<file path="src/rtl/ps2_keyboard_rx.sv">
// PS/2 keyboard receiver: line filtering, 11-bit deframing with watchdog, E0/F0/E1 prefix
// decoding, held-key tracking and a show-ahead event FIFO with valid/ready handshake.
// Optional build macro PS2_ERR_COUNT_EN adds a saturating error counter output err_cnt.
module ps2_keyboard_rx #(
    parameter int unsigned         FILTER_LEN  = 8,
    parameter int unsigned         TIMEOUT_CYC = 100000,
    parameter int unsigned         FIFO_DEPTH  = 8,
    parameter int unsigned         N_KEYS      = 4,
    parameter logic [N_KEYS*9-1:0] KEY_CODES   = {9'h175, 9'h172, 9'h01D, 9'h01B}
) (
    input  logic              clock,
    input  logic              reset_n,
    input  logic              ps2_clk_in,
    input  logic              ps2_dat_in,
    output logic              ev_valid,
    input  logic              ev_ready,
    output logic [7:0]        ev_code,
    output logic              ev_ext,
    output logic              ev_break,
    output logic [N_KEYS-1:0] key_held,
    output logic              frame_err,
    output logic              fifo_ovf
`ifdef PS2_ERR_COUNT_EN
    ,
    output logic [7:0]        err_cnt
`endif
);

    localparam int unsigned PtrW   = $clog2(FIFO_DEPTH);
    localparam int unsigned WdW    = $clog2(TIMEOUT_CYC + 1);
    // frame_err is registered, so the timeout decision is taken one cycle early
    localparam int unsigned WdLast = TIMEOUT_CYC - 2;

    typedef enum logic [1:0] {StIdle, StData, StParity, StStop} state_e;

    // ---------------- input conditioning ----------------
    logic [1:0]      clk_sync_q, dat_sync_q;
    logic [1:0]      raw_s;             // [0] clk, [1] data
    logic [1:0]      filt_q, filt_d;
    logic [1:0][7:0] fcnt_q, fcnt_d;
    logic            clk_dly_q;
    logic            strobe, bit_in;

    assign raw_s  = {dat_sync_q[1], clk_sync_q[1]};
    assign strobe = clk_dly_q & ~filt_q[0];
    assign bit_in = filt_q[1];

    // Two-flop synchronisers, filtered lines and previous filtered clock
    always_ff @(posedge clock or negedge reset_n) begin
        if (!reset_n) begin
            clk_sync_q <= 2'b11;
            dat_sync_q <= 2'b11;
            filt_q     <= 2'b11;
            fcnt_q     <= '0;
            clk_dly_q  <= 1'b1;
        end else begin
            clk_sync_q <= {clk_sync_q[0], ps2_clk_in};
            dat_sync_q <= {dat_sync_q[0], ps2_dat_in};
            filt_q     <= filt_d;
            fcnt_q     <= fcnt_d;
            clk_dly_q  <= filt_q[0];
        end
    end

    // Accept a line change only after FILTER_LEN consecutive differing samples
    always_comb begin
        filt_d = filt_q;
        for (int i = 0; i < 2; i++) begin
            fcnt_d[i] = '0;
            if (raw_s[i] != filt_q[i]) begin
                if (fcnt_q[i] == 8'(FILTER_LEN - 1)) filt_d[i] = raw_s[i];
                else fcnt_d[i] = fcnt_q[i] + 8'd1;
            end
        end
    end

    // ---------------- deframer ----------------
    state_e         state_q, state_d;
    logic [7:0]     shift_q, shift_d;
    logic [2:0]     bit_cnt_q, bit_cnt_d;
    logic           parity_q, parity_d;
    logic [WdW-1:0] wdog_q, wdog_d;
    logic           timeout, byte_ok, frame_bad;

    // Deframer state register and datapath
    always_ff @(posedge clock or negedge reset_n) begin
        if (!reset_n) begin
            state_q   <= StIdle;
            shift_q   <= '0;
            bit_cnt_q <= '0;
            parity_q  <= 1'b0;
            wdog_q    <= '0;
        end else begin
            state_q   <= state_d;
            shift_q   <= shift_d;
            bit_cnt_q <= bit_cnt_d;
            parity_q  <= parity_d;
            wdog_q    <= wdog_d;
        end
    end

    // Next state: advance on each sample strobe, watchdog aborts a stalled frame
    always_comb begin
        state_d   = state_q;
        shift_d   = shift_q;
        bit_cnt_d = bit_cnt_q;
        parity_d  = parity_q;
        wdog_d    = '0;
        timeout   = 1'b0;
        if (state_q != StIdle) begin
            wdog_d  = strobe ? '0 : wdog_q + WdW'(1);
            timeout = !strobe && (wdog_q == WdW'(WdLast));
        end
        if (timeout) begin
            state_d = StIdle;
            wdog_d  = '0;
        end else if (strobe) begin
            unique case (state_q)
                StIdle: begin
                    if (!bit_in) begin
                        state_d   = StData;
                        bit_cnt_d = '0;
                    end
                end
                StData: begin
                    shift_d   = {bit_in, shift_q[7:1]};
                    bit_cnt_d = bit_cnt_q + 3'd1;
                    if (bit_cnt_q == 3'd7) state_d = StParity;
                end
                StParity: begin
                    parity_d = bit_in;
                    state_d  = StStop;
                end
                StStop:   state_d = StIdle;
                default:  state_d = StIdle;
            endcase
        end
    end

    // Outputs: good byte or framing error at the stop bit, or watchdog abort
    always_comb begin
        byte_ok   = 1'b0;
        frame_bad = timeout;
        if (strobe && state_q == StStop) begin
            byte_ok   = (^{shift_q, parity_q}) & bit_in;
            frame_bad = ~byte_ok;
        end
    end

    logic       byte_vld_q, frame_err_q;
    logic [7:0] byte_q;

    // Register deframer results for the decoder
    always_ff @(posedge clock or negedge reset_n) begin
        if (!reset_n) begin
            byte_vld_q  <= 1'b0;
            byte_q      <= '0;
            frame_err_q <= 1'b0;
        end else begin
            byte_vld_q  <= byte_ok;
            frame_err_q <= frame_bad;
            if (byte_ok) byte_q <= shift_q;
        end
    end

    // ---------------- prefix decoder and key tracking ----------------
    logic              ext_q, ext_d, brk_q, brk_d, push;
    logic [2:0]        skip_q, skip_d;
    logic [N_KEYS-1:0] held_q, held_d;

    // Prefix flags, pause-sequence skip counter and held keys
    always_ff @(posedge clock or negedge reset_n) begin
        if (!reset_n) begin
            ext_q  <= 1'b0;
            brk_q  <= 1'b0;
            skip_q <= '0;
            held_q <= '0;
        end else begin
            ext_q  <= ext_d;
            brk_q  <= brk_d;
            skip_q <= skip_d;
            held_q <= held_d;
        end
    end

    // Interpret each good byte; a framing error resets the prefix context
    always_comb begin
        ext_d  = ext_q;
        brk_d  = brk_q;
        skip_d = skip_q;
        push   = 1'b0;
        if (frame_err_q) begin
            ext_d  = 1'b0;
            brk_d  = 1'b0;
            skip_d = '0;
        end else if (byte_vld_q) begin
            if (skip_q != 3'd0) begin
                skip_d = skip_q - 3'd1;
            end else begin
                case (byte_q)
                    8'hE0:   ext_d  = 1'b1;
                    8'hF0:   brk_d  = 1'b1;
                    8'hE1:   skip_d = 3'd7;
                    default: begin
                        push  = 1'b1;
                        ext_d = 1'b0;
                        brk_d = 1'b0;
                    end
                endcase
            end
        end
    end

    // Held state follows every emitted event, regardless of FIFO space
    always_comb begin
        held_d = held_q;
        if (push) begin
            for (int i = 0; i < int'(N_KEYS); i++) begin
                if ({ext_q, byte_q} == KEY_CODES[i*9 +: 9]) held_d[i] = ~brk_q;
            end
        end
    end

    // ---------------- event FIFO ----------------
    logic [9:0]    mem_q [FIFO_DEPTH];
    logic [PtrW:0] wr_ptr_q, rd_ptr_q;
    logic          full, pop, do_push, ovf_q;
    logic [9:0]    head;

    assign ev_valid = (wr_ptr_q != rd_ptr_q);
    assign full     = ((wr_ptr_q ^ rd_ptr_q) == {1'b1, {PtrW{1'b0}}});
    assign pop      = ev_valid & ev_ready;
    assign do_push  = push & (~full | pop);
    assign head     = mem_q[rd_ptr_q[PtrW-1:0]];

    // FIFO storage; {brk, ext, code}
    always_ff @(posedge clock) begin
        if (do_push) mem_q[wr_ptr_q[PtrW-1:0]] <= {brk_q, ext_q, byte_q};
    end

    // FIFO pointers and overflow pulse
    always_ff @(posedge clock or negedge reset_n) begin
        if (!reset_n) begin
            wr_ptr_q <= '0;
            rd_ptr_q <= '0;
            ovf_q    <= 1'b0;
        end else begin
            if (do_push) wr_ptr_q <= wr_ptr_q + 1'b1;
            if (pop)     rd_ptr_q <= rd_ptr_q + 1'b1;
            ovf_q <= push & full & ~pop;
        end
    end

    assign ev_code   = ev_valid ? head[7:0] : 8'h00;
    assign ev_ext    = ev_valid & head[8];
    assign ev_break  = ev_valid & head[9];
    assign key_held  = held_q;
    assign frame_err = frame_err_q;
    assign fifo_ovf  = ovf_q;

`ifdef PS2_ERR_COUNT_EN
    logic [7:0] err_cnt_q;

    // Saturating count of error cycles; simultaneous pulses count once
    always_ff @(posedge clock or negedge reset_n) begin
        if (!reset_n) err_cnt_q <= '0;
        else if ((frame_err_q | ovf_q) && err_cnt_q != 8'hFF) err_cnt_q <= err_cnt_q + 8'd1;
    end

    assign err_cnt = err_cnt_q;
`endif

endmodule

</file>
<file path="config.mk">
export PLATFORM = asap7
export DESIGN_NAME = ps2_keyboard_rx
export DESIGN_NICKNAME = d
export VERILOG_FILES = /design/src/rtl/ps2_keyboard_rx.sv
export SDC_FILE = /design/constraint.sdc
export NUM_CORES = 1
export LEC_CHECK = 0
export ABC_CLOCK_PERIOD_IN_PS = 590
export BUFFER_PORTS_ARGS = -buffer_cell BUFx2_ASAP7_75t_R
export CORE_UTILIZATION = 65
export CORNER = TC
export DETAILED_ROUTE_END_ITERATION = 12
export GPL_ROUTABILITY_DRIVEN = 0
export PLACE_DENSITY = 0.85
export SLEW_MARGIN = 40
export SYNTH_ARGS = -nofsm -noshare
export SYNTH_HDL_FRONTEND = slang
export SYNTH_SLANG_ARGS = --single-unit
</file>
<file path="constraint.sdc">
# times in ps, capacitances in fF
create_clock -name clock -period 590 [get_ports clock]
set_clock_uncertainty 20 [all_clocks]
set_input_delay 118 -clock clock [delete_from_list [all_inputs] [get_ports clock]]
set_output_delay 118 -clock clock [all_outputs]
set_load 1 [all_outputs]
</file>
==> results of run 1 <==
per-layer routing:
metal,part of all wire,routed length (um),GRT usage
M6,0,0,0
M3,0.53,1090,0.233
M5,0.017,34,0.0270
M2,0.34,706,0.255
M7,0,0,0
M4,0.11,223,0.0234
flip-flops by register name, indices dropped and copies added (netlist names), 3 cells and up:
register	count
rd_ptr_q	4
skip_q	3
key_held	4
wr_ptr_q	4
shift_q	8
fcnt_q	16
wdog_q	17
mem_q	80
byte_q	8
bit_cnt_q	3
metrics by stage:
step                setup slack, ps  hold slack, ps  cells   util
floorplan                       214            26.6    902      -
finish                         48.6            13.2   1008  0.729
global placement                130            26.9    976  0.694
detailed placement              117            27.6    976  0.694
CTS                            55.3            11.4   1008  0.729
global route                   37.4            8.67   1008  0.729
power groups by stage:
stage / combinational (mW) / clock [mW] / sequential [mW]
after global placement: 0.397 / 0 / 0.398
after global routing: 0.426 / 0.331 / 0.395
final: 0.408 / 0.321 / 0.392
after detailed placement: 0.404 / 0 / 0.400
after floorplan: 0.367 / 0 / 0.379
after CTS: 0.406 / 0.321 / 0.392
Yosys cell counts:
| master | n |
|---|---|
| OR3x1 | 47 |
| DFFHQNx1 | 80 |
| NAND2x1 | 139 |
| AND3x1 | 39 |
| OA21x2 | 109 |
| DFFASRHQNx1 | 82 |
| AOI221x1 | 1 |
| AND4x1 | 5 |
| INVx1 | 90 |
| BUFx6f | 1 |
| BUFx3 | 6 |
| OR5x1 | 7 |
| OR4x1 | 22 |
| OA211x2 | 44 |
| NOR2x1 | 11 |
| AOI211x1 | 1 |
| AOI21x1 | 3 |
| XNOR2x1 | 1 |
| AO221x1 | 1 |
| XNOR2x2 | 18 |
| XOR2x2 | 11 |
| AND2x4 | 1 |
| TIEHIx1 | 1 |
| OAI21x1 | 10 |
| NOR3x1 | 2 |
| BUFx2 | 40 |
| OR2x2 | 10 |
| AND2x2 | 15 |
| OAI22x1 | 1 |
| AO21x1 | 18 |
| AND5x1 | 5 |
worst max path at each step:
stage                            from     endpoint  slack (ps)
after floorplan           rd_ptr_q[0]   ev_code[0]         214
after global placement    rd_ptr_q[1]  mem_q[6][0]         130
after detailed placement  rd_ptr_q[1]  mem_q[6][9]         117
after CTS                 rd_ptr_q[1]   ev_code[0]          55
after global routing      rd_ptr_q[1]   ev_code[0]          37
final                     rd_ptr_q[1]   ev_code[0]          49
logic make-up after synthesis:
group,Yosys count,share of synthesized area
buffers and inverters,137,0.0658
other,1,0.000383
DFF,162,0.476
and+or+nand+nor,303,0.240
xor gates and xnor gates,30,0.0422
AOI/OAI and AO/OA,188,0.175
final cells by class:
type	count	area share
multi-input combinational	521	0.419
timing repair buffer	25	0.0156
tie	82	0.0287
clock buffer	24	0.0419
clock inverter	8	0.00560
inverter	90	0.0315
sequential	162	0.436
tap	96	0.0224
==> flow_metrics.tcl, run 1 <==
set metrics [dict create \
    crit_cells 6 \
    swShare 0.351 \
    slew_viol_final 0 \
    design_area_um2 125 \
    start_kind "flip-flop" \
    hold_buffers 0 \
    power.share.combinational 0.364 \
    power.total_mw 1.12 \
    rsz0062_at_grt "false" \
    worstPathArrival_ps 403 \
    routedWlPerCell_um 2.04 \
    synth_area_per_cell_um2 0.139 \
    p_int_mw 0.728 \
    p_seq_frac 0.350 \
    routed_wl_mm 2.05 \
    critPathSlowestCell "DFFASRHQNx1" \
    min_period_ps 541 \
    path_buf_inv 2 \
    grt_use_total 0.111 \
    dp_hpwl_mm 1.41 \
    synthTopCellsByArea "DFFASRHQNx1 27%, DFFHQNx1 20%, NAND2x1 11%" \
    drc_errors 0 \
    clock.fmax_mhz 1850 \
    rr_endpoint "mem_q[0][1]" \
    critPathRequiredTime_ps 452 \
    setup_violations 0 \
    fin_setup_tns_ps 0 \
    grt_pass1_vias 6711 \
    grt_max_degree 82 \
    clkPwrFrac 0.286 \
    cts_buffers 17 \
    grt_overflow_total 0 \
    ant_nets 0 \
    finalHoldViolCount 0 \
    reg2reg_setup_slack_ps 108 \
    synth_warnings 1 \
    path_common_cell "AND3x1" \
    layout_commonest_cell "NAND2x1" \
    clkTransAtPathRegs_ps 17 \
    hold_depth 1 \
    via_per_inst 7.45 \
    clkLatencyLatePin_ps 85 \
    seq_area_um2 54.4 \
    yosys.area.top_type_share 0.272 \
    ios 22 \
    period_share 0.918 \
    path_max_fanout 14 \
    drt_iter0_markers 255 \
    cts_num_sinks 162 \
    yosys.area.top_type "DFFASRHQNx1" \
    start_util 0.666 \
    endpoint_kind "output port" \
    whs_endpoint "clk_sync_q[0]" \
    cts_root_buf "BUFx4" \
    worstPathCellList "BUFx3 -> XNOR2x2 -> AND3x1 -> NAND2x1 -> AND3x1 -> BUFx2" \
    slew_headroom 0.417 \
    htreeDepth 4 \
    synth.ff_latch_count 162 \
    nets 904 \
    syn_inst 821 \
    cpPeakStageDelay_ps 84 \
    min_from "ps2_clk_in" \
    clk_path_buf_depth 2 \
    p_leak_nw 104 \
    ys_seq_area_frac 0.476 \
    r2r_cells 7 \
    worst_ir_drop_vdd_uv 3840 \
    placedInstanceArea_um2 119 \
    most-common-layout-cells "139 x NAND2x1, 109 x OA21x2, 90 x INVx1" \
    cts_tree "built" \
    cap_violations 0 \
    grt_pass1_wl_mm 3.28 \
    net-switching-power_mw 0.393 \
    fp.dieW_um 15.3 \
    drive_above_1_share 0.291 \
    outcome "finished clean" \
    hp-class "in -> reg" \
    rows 48 \
    cp_top_family "simple AND/OR/NAND/NOR gates" \
    post-cts-setup-buffer-count 0 \
    multi_input_area_um2 52.3 \
    area_growth_pct 9.31 \
    n_antenna_cell 0 \
    worstMarginPinSlew_ps 187 \
    regToRegStartpoint "rd_ptr_q[1]" \
    drt_pre_antenna_iters 4 \
    io_buffers 21 \
    p_per_area_mw_per_mm2 8980 \
    die_h_um 15.3 \
    crit_type "reg -> out" \
    netlist_area_um2 114 \
    synth_cell_types 31 \
    fillers 832 \
    ctsResizeCount 0 \
    vias 7511 \
    dieArea_um2 233 \
    core_um2 171 \
]
Note: power is estimated with default switching activity, not from simulation.
==> inputs of run 2 (changes only) <==
BUFFER_PORTS_ARGS = not set   (was -buffer_cell BUFx2_ASAP7_75t_R)
DONT_BUFFER_PORTS = 1   (was not set)
PLACE_DENSITY = 0.84   (was 0.85)
==> flow_metrics.tcl, run 2 (synthesis gave the netlist of run 1 again) <==
set metrics [dict create \
    outcome "finished clean" \
    cts_root_buf "BUFx4" \
    post-cts-setup-buffer-count 0 \
    crit_type "reg -> out" \
    grt_pass1_wl_mm 3.31 \
    fin_cells 990 \
    slew_headroom 0.425 \
    drive_above_1_share 0.276 \
    hp-class "in -> reg" \
    routedWlPerCell_um 2.08 \
    ios 22 \
    routed_wl_mm 2.06 \
    p_leak_nw 103 \
    nets 886 \
    path_max_fanout 23 \
    area_growth_pct 8.34 \
    start_kind "flip-flop" \
    dieArea_um2 233 \
    critPathRequiredTime_ps 452 \
    hold_buffers 3 \
    rows 48 \
    setup_violations 0 \
    vias 7405 \
    slew_viol_final 0 \
    drt_iter0_markers 213 \
    htreeDepth 4 \
    ant_nets 0 \
    grt_overflow_total 0 \
    cts_tree "built" \
    clkTransAtPathRegs_ps 17 \
    clk_path_buf_depth 2 \
    worst_ir_drop_vdd_uv 3780 \
    dr_wl_m3_mm 1.09 \
    power.total_mw 1.10 \
    layout_commonest_cell "NAND2x1" \
    grt_max_degree 83 \
    n_antenna_cell 0 \
    drt_pre_antenna_iters 4 \
    grt_pass1_vias 6650 \
    cap_violations 0 \
    die_h_um 15.3 \
    hold_ws_ps 12.7 \
    worstMarginPinSlew_ps 184 \
    placedCellCount 953 \
    dp_hpwl_mm 1.41 \
    io_buffers 0 \
    start_util 0.666 \
    clkLatencyLatePin_ps 88 \
    cts_num_sinks 162 \
    fin_setup_tns_ps 0 \
    worstPathArrival_ps 423 \
    cts_buffers 17 \
    core_um2 171 \
    fp.dieW_um 15.3 \
    route.m4.wl_um 215 \
    largest_reg_flops 80 \
    min_period_ps 561 \
    via_per_inst 7.48 \
    period_share 0.951 \
    most-common-layout-cells "139 x NAND2x1, 109 x OA21x2, 90 x INVx1" \
    rsz0062_at_grt "false" \
    drc_errors 0 \
    grt_use_total 0.112 \
    fillers 811 \
    routedLengthm2_um 729 \
    clock.fmax_mhz 1780 \
    finalHoldViolCount 0 \
    p_per_area_mw_per_mm2 8920 \
    endpoint_kind "output port" \
]
## run 2: cell types whose count changed in the layout (fill, tap and decap cells not counted), sizes merged
cell / previous run / this run
BUF: 49 / 32
INV: 98 / 97
## run 2: report_power, final
group / switching [mW] / internal [mW] / total [mW] / leakage [nW]
sequential: 0.0586 / 0.335 / 0.394 / 30.1
clock: 0.129 / 0.197 / 0.326 / 8.91
combinational: 0.199 / 0.186 / 0.384 / 64.3
## run 2: worst max-delay path, stage by stage (launching register included)
cell         delay [ps]
DFFASRHQNx1         114
INVx1                87
OA211x2              73
OR3x1                31
AND3x1               22
## run 2: layer usage
metal | share of wire | vias to the layer above | GRT usage
M1 | - | 2788 | -
M2 | 0.35 | 4158 | 0.260
M3 | 0.53 | 430 | 0.235
M4 | 0.10 | 29 | 0.0266
M5 | 0.012 | 0 | 0.0209
M6 | 0 | 0 | 0
M7 | 0 | - | 0
## run 2: final timing paths
kind | startpoint | end | slack, ps | depth (start not counted)
min in group asynchronous | reset_n | fcnt_q[13] | 18 | 1
max | rd_ptr_q[1] | ev_code[4] | 29 | 4
max reg2reg | rd_ptr_q[1] | mem_q[0][8] | 103 | 6
min | ps2_clk_in | clk_sync_q[0] | 13 | 1
min reg2reg | clk_sync_q[0] | clk_sync_q[1] | 23 | 1
max in group asynchronous | reset_n | filt_q[0] | 430 | 1
## run 2: metrics by stage
stage          setup WS, ps  instance area [um2]  utilization
2_1_floorplan           214                  118            -
3_3_place_gp            125                  117        0.684
3_5_place_dp            117                  117        0.684
4_1_cts                40.4                  124        0.721
5_1_grt                15.8                  124        0.722
6_report               29.1                  124        0.722
## run 2: cell type report
| cell class | instances | area [um2] | area share |
|---|---|---|---|
| flip-flops and latches | 162 | 54.4 | 0.439 |
| inverters | 90 | 3.94 | 0.0318 |
| tie cells | 82 | 3.59 | 0.0290 |
| clock inverters | 7 | 0.656 | 0.00530 |
| clock buffers | 25 | 5.38 | 0.0435 |
| multi-input cells | 521 | 52.3 | 0.422 |
| repair buffers | 7 | 0.744 | 0.00601 |
| well taps | 96 | 2.80 | 0.0226 |
